[config.mk]
export PLATFORM = ihp-sg13g2
export DESIGN_NAME = alu_issue_stage
export DESIGN_NICKNAME = d
export VERILOG_FILES = /design/src/rtl/alu_issue_stage.sv
export SDC_FILE = /design/constraint.sdc
export NUM_CORES = 1
export LEC_CHECK = 0
export BUFFER_PORTS_ARGS = -buffer_cell sg13g2_buf_2
export CAP_MARGIN = 30
export CORE_ASPECT_RATIO = 0.5
export CORE_UTILIZATION = 40
export DETAILED_ROUTE_END_ITERATION = 8
export HOLD_SLACK_MARGIN = 0.12
export PLACE_DENSITY = 0.53
export SLEW_MARGIN = 20
export SYNTH_ARGS = -nofsm -noshare
export SYNTH_HDL_FRONTEND = slang
export SYNTH_SLANG_ARGS = --single-unit
export TNS_END_PERCENT = 1
[constraint.sdc]
create_clock -name clock -period 1.6 [get_ports clock]
set_input_delay 0.16 -clock clock [delete_from_list [all_inputs] [get_ports clock]]
set_output_delay 0.16 -clock clock [all_outputs]
set_load 0.02 [all_outputs]
[src/rtl/alu_issue_stage.sv]
// rtl/alu_issue_stage.sv - operand issue and writeback stage feeding the ALU
module alu_issue_stage #(
    parameter int NREG = 16,
    parameter int RW   = 4
) (
    input  logic          clock,
    input  logic          reset,
    input  logic          in_valid,
    output logic          in_ready,
    input  logic [4:0]    in_opcode,
    input  logic [RW-1:0] in_rd,
    input  logic [RW-1:0] in_ra,
    input  logic [RW-1:0] in_rb,
    input  logic          in_imm_sel,
    input  logic [31:0]   in_imm,
    output logic [31:0]   alu_a,
    output logic [31:0]   alu_b,
    output logic [4:0]    alu_opcode,
    input  logic [31:0]   alu_out,
    input  logic          alu_flag,
    output logic          wb_valid,
    output logic [RW-1:0] wb_rd,
    output logic [31:0]   wb_data,
    output logic          wb_illegal,
    output logic          flag_z,
    output logic          flag_n,
    output logic          flag_c,
    input  logic [RW-1:0] dbg_addr,
    output logic [31:0]   dbg_data
);

    // Opcode held on the ALU outside EXEC so every op presents a fresh opcode change.
    localparam logic [4:0] OP_NEUTRAL = 5'b10000;

    typedef enum logic [1:0] {
        S_IDLE,
        S_OPER,
        S_EXEC,
        S_WB
    } state_t;

    state_t        r_state;
    state_t        w_next;
    logic [31:0]   r_regs [NREG];
    logic [31:0]   r_a;
    logic [31:0]   r_b;
    logic [4:0]    r_opcode;
    logic [4:0]    r_alu_opcode;
    logic [RW-1:0] r_rd;
    logic          r_illegal;
    logic [31:0]   r_wb_data;
    logic          r_z;
    logic          r_n;
    logic          r_c;
    logic          w_accept;
    logic [31:0]   w_ra_val;
    logic [31:0]   w_rb_val;

    // Opcodes 00010, 00111 and 01010-01111 are undefined; every 1xxxx opcode is legal.
    function automatic logic f_legal(input logic [4:0] op);
        logic ok;
        ok = 1'b1;
        if (!op[4]) begin
            case (op[3:0])
                4'b0010, 4'b0111, 4'b1010, 4'b1011,
                4'b1100, 4'b1101, 4'b1110, 4'b1111: ok = 1'b0;
                default:                            ok = 1'b1;
            endcase
        end
        return ok;
    endfunction

    assign w_ra_val = (in_ra == '0)    ? 32'd0 : r_regs[in_ra];
    assign w_rb_val = (in_rb == '0)    ? 32'd0 : r_regs[in_rb];
    assign dbg_data = (dbg_addr == '0) ? 32'd0 : r_regs[dbg_addr];
    assign w_accept = (r_state == S_IDLE) && in_valid;

    assign alu_a      = r_a;
    assign alu_b      = r_b;
    assign alu_opcode = r_alu_opcode;
    assign wb_rd      = r_rd;
    assign wb_data    = r_wb_data;
    assign flag_z     = r_z;
    assign flag_n     = r_n;
    assign flag_c     = r_c;

    // State register.
    always_ff @(posedge clock) begin
        if (reset) r_state <= S_IDLE;
        else       r_state <= w_next;
    end

    // Next-state and handshake/writeback strobes; strictly one op in flight.
    always_comb begin
        w_next     = r_state;
        in_ready   = 1'b0;
        wb_valid   = 1'b0;
        wb_illegal = 1'b0;
        case (r_state)
            S_IDLE: begin
                in_ready = 1'b1;
                if (in_valid) w_next = S_OPER;
            end
            S_OPER: w_next = S_EXEC;
            S_EXEC: w_next = S_WB;
            S_WB: begin
                wb_valid   = 1'b1;
                wb_illegal = r_illegal;
                w_next     = S_IDLE;
            end
            default: w_next = S_IDLE;
        endcase
    end

    // Operand capture, ALU opcode sequencing, result writeback and flags.
    always_ff @(posedge clock) begin
        if (reset) begin
            for (int i = 0; i < NREG; i++) r_regs[i] <= 32'd0;
            r_a          <= 32'd0;
            r_b          <= 32'd0;
            r_opcode     <= OP_NEUTRAL;
            r_alu_opcode <= OP_NEUTRAL;
            r_rd         <= '0;
            r_illegal    <= 1'b0;
            r_wb_data    <= 32'd0;
            r_z          <= 1'b0;
            r_n          <= 1'b0;
            r_c          <= 1'b0;
        end else begin
            if (w_accept) begin
                r_a       <= w_ra_val;
                r_b       <= in_imm_sel ? in_imm : w_rb_val;
                r_opcode  <= in_opcode;
                r_rd      <= in_rd;
                r_illegal <= !f_legal(in_opcode);
            end
            if (r_state == S_OPER) r_alu_opcode <= r_opcode;
            if (r_state == S_EXEC) begin
                r_alu_opcode <= OP_NEUTRAL;
                if (!r_illegal) begin
                    if (r_rd != '0) r_regs[r_rd] <= alu_out;
                    r_wb_data <= alu_out;
                    r_z       <= (alu_out == 32'd0);
                    r_n       <= alu_out[31];
                    r_c       <= alu_flag;
                end
            end
        end
    end

endmodule

==> results.toml, run 1 <==
[run_status]
outcome = "complete, but fails checks"
violations = "fanout limit"

[run]
drv_cap = 0

[timing]
fmaxAchievable_ghz = 0.6579
worst_slack_ns = 0.08005
fin_worst_skew_ns = 0.01860
max_slew.worst_pin.slew_ns = 0.3747
rsz0062_at_grt = "yes"
slew_headroom = 0.8506
drv_fanout = 1
setup_viol = 0
slew_viol_final = 0
worst_hold_slack_ns = 0.1967
period_share = 0.9500
finalSetupTns_ns = 0
hold_violations = 0
fin_crit_ns = 1.520

[clocking]
clock-sinks = 595
numCtsBuffers = 92
cts_root_buf = "buf_16"
htreeDepth = 4
worstSkewPairLatency_ns = 0.37
cts.clk_slew.worst_paths_ns = 0.02
clk_path_buf_depth = 3
cts_tree = "done"
cts_setup_buffers = 0

[routing]
dr.pass1.iters = 5
routedWlPerCell_microns = 38.83
via_per_inst = 6.246
drc = 0
antenna_left = 0
drt_iter0_drc = 1578
totalWireLength_microns = 190300
vias = 30610

[pwr]
power.total_w = 0.03747
vdd_drop_max_v = 0.009598
power_density_nw_per_um2 = 453.5
p_leak_nw = 5815

[finish]
seqCellArea_sq_um = 29150
drive_above_1_share = 0.1361
final-instance-count-excl-fill = 4901
multi_input_area_sq_um = 33400
fin_nets = 4987
area_delta_synth_final_pct = 21.54
fillers = 9492
antennaDiodeCount = 0

[synth]
muxShareOfSynthArea = 0.2228
synth_area_leaders = "dfrbpq_1 (43%), mux4_1 (16%), nand2_1 (7.0%)"
synth-compound-area-share = 0.1090
yosysUniqueCellTypes = 34
synth_top_area_share = 0.4288
avgSynthCellArea_sq_um = 18.65
ys.flop_type = "dfrbpq_1"
syn-cell-area_sq_um = 67980
ys_ff_latch = 595
syn_inst = 3645
seq_area_frac_synth = 0.4288
synth_most_common_cell = "nand2_1"
synth_common_cells = "nand2_1 (660), dfrbpq_1 (595), o21ai_1 (481)"
synth_simple_gate_area_frac = 0.1585
synth_comb_area_leader = "multiplexers"
synth_xor_area_frac = 0.0004271
yosys.area.top_type = "dfrbpq_1"
yosysWarnings = 1

[floorplan]
die_height_microns = 326.5
core-area_sq_um = 167400
dieWidth_microns = 618
rows = 76
nWellTaps = 0
start_util = 0.4061
ios = 233
dieArea_sq_um = 201800

[worst_hold_path]
min_path_type = "input pin to register"
hold_depth = 4

[placed_design]
portBuffers = 232
dpl.hpwl_microns = 152100
placedCellCount = 4722
globalplace.congestion = 0.4948
place_ws_ns = -0.1628

[worst_setup_path]
critPathRequiredTime_ns = 1.44
worstSetupPathType = "input pin to output port"
crit_fanout = 8
crit_arrival_ns = 1.36
crit_path_start_kind = "input pin"
crit_path_end_kind = "output port"
rr_worst_depth = 10

[global_routing]
grt.total_usage = 0.1191
grt_overflow = 0
antenna_found_initial = 0
grt_max_degree = 17
grt_pass1_vias = 31690
grt_first_pass_wirelength_microns = 269600
## cell type report
type / count / share of cell area
Clock buffer: 98 / 0.05380
Inverter: 8 / 0.0005490
Multi-Input combinational cell: 2588 / 0.4042
Sequential cell: 595 / 0.3528
Tie cell: 595 / 0.05227
Timing Repair Buffer: 1017 / 0.1364
## stage by stage
step	util	instance area, sq um
global placement	0.4584	76740
detailed placement	0.4585	76760
CTS	0.4931	82540
floorplan	-	72290
finish	0.4935	82620
global route	0.4935	82620
## worst max-delay path, stage by stage
cell,delay [ns]
buf_2,0.12
buf_8,0.14
buf_8,0.10
buf_2,0.10
mux2_1,0.16
a221oi_1,0.18
nor3_1,0.08
a21o_1,0.18
buf_2,0.13
## flip-flops by register name, indices dropped and copies added, names as in the netlist
| name | cells |
|---|---|
| flag_z | 1 |
| r_illegal | 1 |
| wb_rd | 4 |
| r_regs | 480 |
| alu_opcode | 5 |
| r_opcode | 5 |
| wb_data | 32 |
| alu_a | 32 |
| r_state | 2 |
| alu_b | 32 |
| flag_c | 1 |
## worst paths after layout
path	startpoint	end	slack (ns)
hold / removal	in_imm[29]	alu_b[29]$_SDFFE_PP0P_	0.20
setup reg to reg	r_state[0]$_SDFFE_PP0P_	r_regs[11][26]$_SDFFCE_PN0P_	0.15
hold reg to reg	alu_a[19]$_SDFFE_PP0P_	alu_a[19]$_SDFFE_PP0P_	0.28
setup / recovery	dbg_addr[1]	dbg_data[22]	0.08
## metal layers
layer	track usage	wire length, microns	vias up
Metal5	0.00008376	126	-
Metal4	0.0009164	3646	16
Metal3	0.2337	101700	584
Metal2	0.2405	84860	14410
Metal1	-	-	15600
## cell families after synthesis
family / Yosys count
DFF: 595
buffers and inverters: 461
muxes: 518
and+or+nand+nor: 1314
AOI/OAI and AO/OA: 754
xor gates and xnor gates: 2
other: 1
## cells in the final DEF, fill, tap and decap left out, drive strengths merged
master,synthesis,routed
nand2,662,662
inv,8,8
xnor2,2,2
and2,7,7
dfrbpq,595,595
nor4,11,11
nand2b,423,423
o21ai,481,481
nor2b,102,102
or2,3,3
nor3,38,38
mux2,230,230
and3,2,2
a221oi,33,33
nand4,7,7
tiehi,1,595
buf,453,1034
a22oi,159,159
dlygate4sd3,0,80
nor2,23,23
nand3,35,35
dlygate4sd2,0,1
a21o,30,30
a21oi,51,51
or3,1,1
mux4,288,288
## timing repair
item | CTS | global route
gates cloned | 0 | 0
hold endpoints to repair | 153 | 0
resized for setup | 4 | 29
hold buffers | 81 | 0
endpoints found under the setup margin | 9 | 58
pin swaps | 0 | 2
## report_power, final
part           internal [W]  switching (W)
sequential           0.0203      0.0000790
combinational       0.00170        0.00156
clock               0.00890        0.00488
Power figures use the tool's default switching activity.
==> run 2, diff against run 1 <==
ABC_CLOCK_PERIOD_IN_PS = 1600   (was unset)
CORE_UTILIZATION = 50   (was 40)
PLACE_DENSITY = 0.65   (was 0.53)
==> run 2 against run 1 <==
Compared with the run above: the flow still finishes with violations (fanout limit); combinational power about the same; sequential share of layout area increased by 0.23 points; worst hold slack improved by 0.083 ns; final area decreased by 0.65%; global-route usage increased by 2.0 points; wire length decreased by 4.2%; core utilization increased by 12 points; critical path type unchanged.
==> results.toml, run 2 (same netlist as run 1, synthesis figures left out) <==
[routing]
via_per_inst = 6.412
route.metal4.wl_microns = 6998
wl_metal2_microns = 83680
dr.pass1.iters = 5
totalWireLength_microns = 182200
drc = 0
drt_iter0_drc = 2020
vias = 31300
routedWlPerCell_microns = 37.34
wl_metal3_microns = 91520
antenna_left = 0

[placed_design]
place_ws_ns = -0.2323
dpl.hpwl_microns = 143300
placedCellCount = 4700
portBuffers = 232
globalplace.congestion = 0.5119

[run_status]
violations = "fanout limit"
outcome = "complete, but fails checks"

[finish]
largest_register_ff_count = 480
final-instance-count-excl-fill = 4881
area_delta_synth_final_pct = 20.75
utilization = 0.6132
fillers = 6684
final_common_cell = "nand2_1"
drive_above_1_share = 0.1295
final_cell_mix = "nand2_1 (660), tiehi (595), dfrbpq_1 (594)"
top_register = "r_regs"
fin_nets = 4967
antennaDiodeCount = 0

[global_routing]
grtUsagemetal2 = 0.3003
grt_max_degree = 17
top_usage_layer = "Metal2"
grt_pass1_vias = 31650
grt_first_pass_wirelength_microns = 262600
antenna_found_initial = 0
grt_overflow = 0
grt.total_usage = 0.1390
metal4_usage = 0.002283
metal3_usage = 0.2561

[clocking]
numCtsBuffers = 92
worstSkewPairLatency_ns = 0.35
cts_tree = "done"
clk_path_buf_depth = 3
htreeDepth = 4
clock-sinks = 595
cts_root_buf = "buf_16"
cts.clk_slew.worst_paths_ns = 0.02

[worst_setup_path]
r2r_slack_ns = 0.10
cpLargestDelayFamily = "buffers and inverters"
crit_start = "dbg_addr[2]"
crit_fanout = 8
crit_path_start_kind = "input pin"
cp_slowest_cell = "mux4_1"
cp_cell_sequence = "buf_2 > buf_16 > buf_8 > buf_4 > buf_4 > mux4_1 > mux2_1 > a21o_1 > buf_2"
path_buf_inv = 6
worstSetupPathType = "input pin to output port"
r2r-start = "r_state[1]$_SDFFE_PP0P_"
slowest_delay_ns = 0.25
critPathRequiredTime_ns = 1.44
crit_path_end_kind = "output port"
crit_arrival_ns = 1.41

[timing]
hold_violations = 0
period_share = 0.9826
max_slew.worst_pin.slew_ns = 0.4766
finalSetupTns_ns = 0
fmaxAchievable_ghz = 0.6361
fin_crit_ns = 1.572
fin_worst_skew_ns = 0.01977
worst_slack_ns = 0.02790
slew_viol_final = 0
setup_viol = 0
drv_fanout = 1
slew_headroom = 0.8099
rsz0062_at_grt = "yes"

[floorplan]
nWellTaps = 0
rows = 68
die_height_microns = 295.7
core-area_sq_um = 133900
dieArea_sq_um = 164600
ios = 233
start_util = 0.5078
dieWidth_microns = 556.5

[pwr]
vdd_drop_max_v = 0.01943
power_density_nw_per_um2 = 455.9
p_leak_nw = 3780
power.total_w = 0.03742

[worst_hold_path]
min_path_type = "register to register"
min-delay-start = "alu_a[7]$_SDFFE_PP0P_"

[run]
drv_cap = 0
==> run 2: cell types whose count changed in the layout (fill, tap and decap cells not counted), moves of 6 or more <==
cell    delta
buf_8     -19
a21o_1     +6
buf_2     -15
a21o_2     -6
buf_1     +16
==> run 2: through the flow <==
| stage | hold slack, ns | cell area, sq um |
|---|---|---|
| after detailed placement | 0.2723 | 76120 |
| final | 0.2801 | 82090 |
| after CTS | 0.2309 | 81910 |
| after floorplan | 0.2658 | 72290 |
| after global placement | 0.2717 | 76110 |
| after global routing | 0.2314 | 82090 |
==> run 2: metal layers <==
metal   part of all wire  vias to the layer above
Metal1                 -                    15540
Metal4             0.038                       10
Metal2              0.46                    14740
Metal5           0.00027                        -
Metal3              0.50                     1002
==> run 2: final cells by class <==
cell class | count | area, sq um | area share
multi-input combinational | 2588 | 33420 | 0.4071
sequential | 595 | 29150 | 0.3551
timing repair buffer | 997 | 10710 | 0.1305
clock buffer | 98 | 4445 | 0.05415
tie | 595 | 4318 | 0.05261
inverter | 8 | 45.36 | 0.0005526
==> run 2: timing repair <==
action,4_1_cts,5_1_grt
setup endpoints to repair,27,213
setup buffers,0,2
resized for setup,6,40
hold buffers,81,0
pin swaps,0,4
hold endpoints to repair,121,0
==> run 2: path summary, 6_finish.rpt <==
check / cells after the start / endpoint
setup / recovery: 9 / dbg_data[28]
hold / removal: 2 / alu_a[7]$_SDFFE_PP0P_
setup reg to reg: 8 / alu_b[0]$_SDFFE_PP0P_
hold reg to reg: 2 / alu_a[7]$_SDFFE_PP0P_
==> run 2: worst reg2reg max path: cells and delay by family (launching register included) <==
kind | cells | stage delay, ns
and+or+nand+nor | 4 | 0.50
buffers and inverters | 3 | 0.33
AOI/OAI and AO/OA | 1 | 0.28
DFF | 1 | 0.21
==> run 2: power breakdown <==
part           internal (W)  switching, W
Combinational       0.00167       0.00157
Sequential           0.0203     0.0000846
Clock               0.00890       0.00485
Total                0.0309       0.00650
==> run 3, diff against run 2 <==
ABC_CLOCK_PERIOD_IN_PS = 1400   (was 1600)
CORE_MARGIN = 20   (was unset)
PLACE_DENSITY = 0.68   (was 0.65)
clock period = 1.4 ns   (was 1.6 ns; I/O delays follow)
==> run 3 against run 2 <==
Compared with the run above: the run ends with fanout limit, setup timing unresolved; first-iteration DRC count increased by 4.8%; total power increased by 15%; cell count rose by 0.98%; critical path depth down 1; register-to-register slack got worse by 0.08 ns; clock power is 15% higher; final area up 4.4%; largest cell class unchanged; largest power group unchanged.
==> results.toml, run 3 (same netlist as run 1, synthesis figures left out) <==
[run_status]
outcome = "complete, but fails checks"
violations = "fanout limit, setup timing"

[floorplan]
dieArea_sq_um = 168800
core-area_sq_um = 134000
rows = 68
die_height_microns = 300.7
ios = 233
dieWidth_microns = 561.5
nWellTaps = 0
start_util = 0.5073

[finish]
drive_above_1_share = 0.1891
final_common_cell = "nand2_1"
final_cell_mix = "nand2_1 (627), tiehi (595), dfrbpq_1 (495)"
fin_nets = 5015
antennaDiodeCount = 0
largest_register_ff_count = 480
top_register = "r_regs"
fillers = 6325
area_delta_synth_final_pct = 26.05
final-instance-count-excl-fill = 4929

[routing]
dr.pass1.iters = 5
antenna_left = 0
vias = 32190
drc = 0
via_per_inst = 6.532
totalWireLength_microns = 186200
drt_iter0_drc = 2116
routedWlPerCell_microns = 37.77

[timing]
hold_violations = 0
period_share = 1.006
slew_viol_final = 0
worst_slack_ns = -0.008509
fin_crit_ns = 1.409
fin_worst_skew_ns = 0.01657
drv_fanout = 1
setup_viol = 1
rsz0062_at_grt = "yes"
fmaxAchievable_ghz = 0.7100
max_slew.worst_pin.slew_ns = 0.5642
slew_headroom = 0.7750

[clocking]
cts_tree = "done"
clk_path_buf_depth = 3
cts_root_buf = "buf_16"
numCtsBuffers = 92
clock-sinks = 595
worstSkewPairLatency_ns = 0.35
cts.clk_slew.worst_paths_ns = 0.03
htreeDepth = 4

[worst_setup_path]
crit_path_end_kind = "output port"
slowest_delay_ns = 0.19
crit_path_start_kind = "input pin"
worstSetupPathType = "input pin to output port"
crit_arrival_ns = 1.27
cp_slowest_cell = "mux2_1"
r2r-start = "r_state[1]$_SDFFE_PP0P_"
critPathRequiredTime_ns = 1.26
crit_fanout = 7
crit_start = "dbg_addr[1]"
cp_cell_sequence = "buf_2 > buf_4 > buf_1 > mux2_1 > a221oi_1 > nor3_1 > a21o_1 > buf_2"
cpMostUsedCell = "buf_2"

[global_routing]
grt_pass1_vias = 32120
antenna_found_initial = 0
grt.total_usage = 0.1378
grt_first_pass_wirelength_microns = 265100
grt_overflow = 0
grt_max_degree = 17

[placed_design]
portBuffers = 232
placedCellCount = 4748
dpl.hpwl_microns = 146200
globalplace.congestion = 0.5219

[pwr]
power_density_nw_per_um2 = 501.8
vdd_drop_max_v = 0.01781
p_leak_nw = 3709
power.total_w = 0.04300

[worst_hold_path]
min-delay-start = "alu_out[29]"
min_path_type = "input pin to register"

[run]
drv_cap = 0
run 3: worst paths after layout:
kind | to | cells after the start | slack, ns
hold reg to reg | alu_a[7]$_SDFFE_PP0P_ | 2 | 0.28
setup / recovery | dbg_data[1] | 8 | -0.009
setup reg to reg | r_regs[3][16]$_SDFFCE_PN0P_ | 9 | 0.02
hold / removal | r_regs[9][29]$_SDFFCE_PN0P_ | 4 | 0.19
run 3: final cells by class:
type	count	area, sq um	share of cell area
inverter	8	48.99	0.0005717
clock buffer	98	4445	0.05188
sequential	595	29330	0.3423
tie	595	4318	0.05040
multi-input combinational	2588	33590	0.3920
timing repair buffer	1045	13950	0.1628
run 3: metrics by stage:
stage	setup TNS [ns]	worst slack [ns]	hold WS, ns	utilization	cell area, sq um
after floorplan	0	0.1507	0.2458	-	72290
after global placement	-2.214	-0.2650	0.2702	0.5850	78380
after detailed placement	-4.589	-0.2756	0.2759	0.5850	78380
after CTS	-2.208	-0.07433	0.1205	0.6301	84420
after global routing	-5.894	-0.1303	0.1580	0.6395	85690
final	-0.008509	-0.008509	0.1900	0.6395	85690
run 3: metal layers:
layer,vias to the layer above,global-route usage,wire (microns)
Metal3,1185,0.2456,89560
Metal2,15330,0.3070,87980
Metal1,15640,-,-
Metal4,36,0.003062,8045
Metal5,-,0.0008207,575
run 3: critical path: cells and delay by family:
kind | cells | cell delay [ns]
AOI/OAI and AO/OA | 2 | 0.32
buffers and inverters | 4 | 0.54
muxes | 1 | 0.19
and+or+nand+nor | 1 | 0.08
run 3: timing repair:
| action | in CTS | in global routing |
|---|---|---|
| resized for setup | 103 | 208 |
| hold buffers | 75 | 0 |
| setup buffers | 3 | 5 |
| endpoints found under the setup margin | 270 | 426 |
| endpoints found under the hold margin | 152 | 0 |
| pin swaps | 13 | 21 |
run 3: report_power, final:
group	total, W	switching, W	internal (W)
Combinational	0.00395	0.00184	0.00210
Clock	0.0157	0.00551	0.0102
Sequential	0.0234	0.000100	0.0233
Total	0.0430	0.00746	0.0355
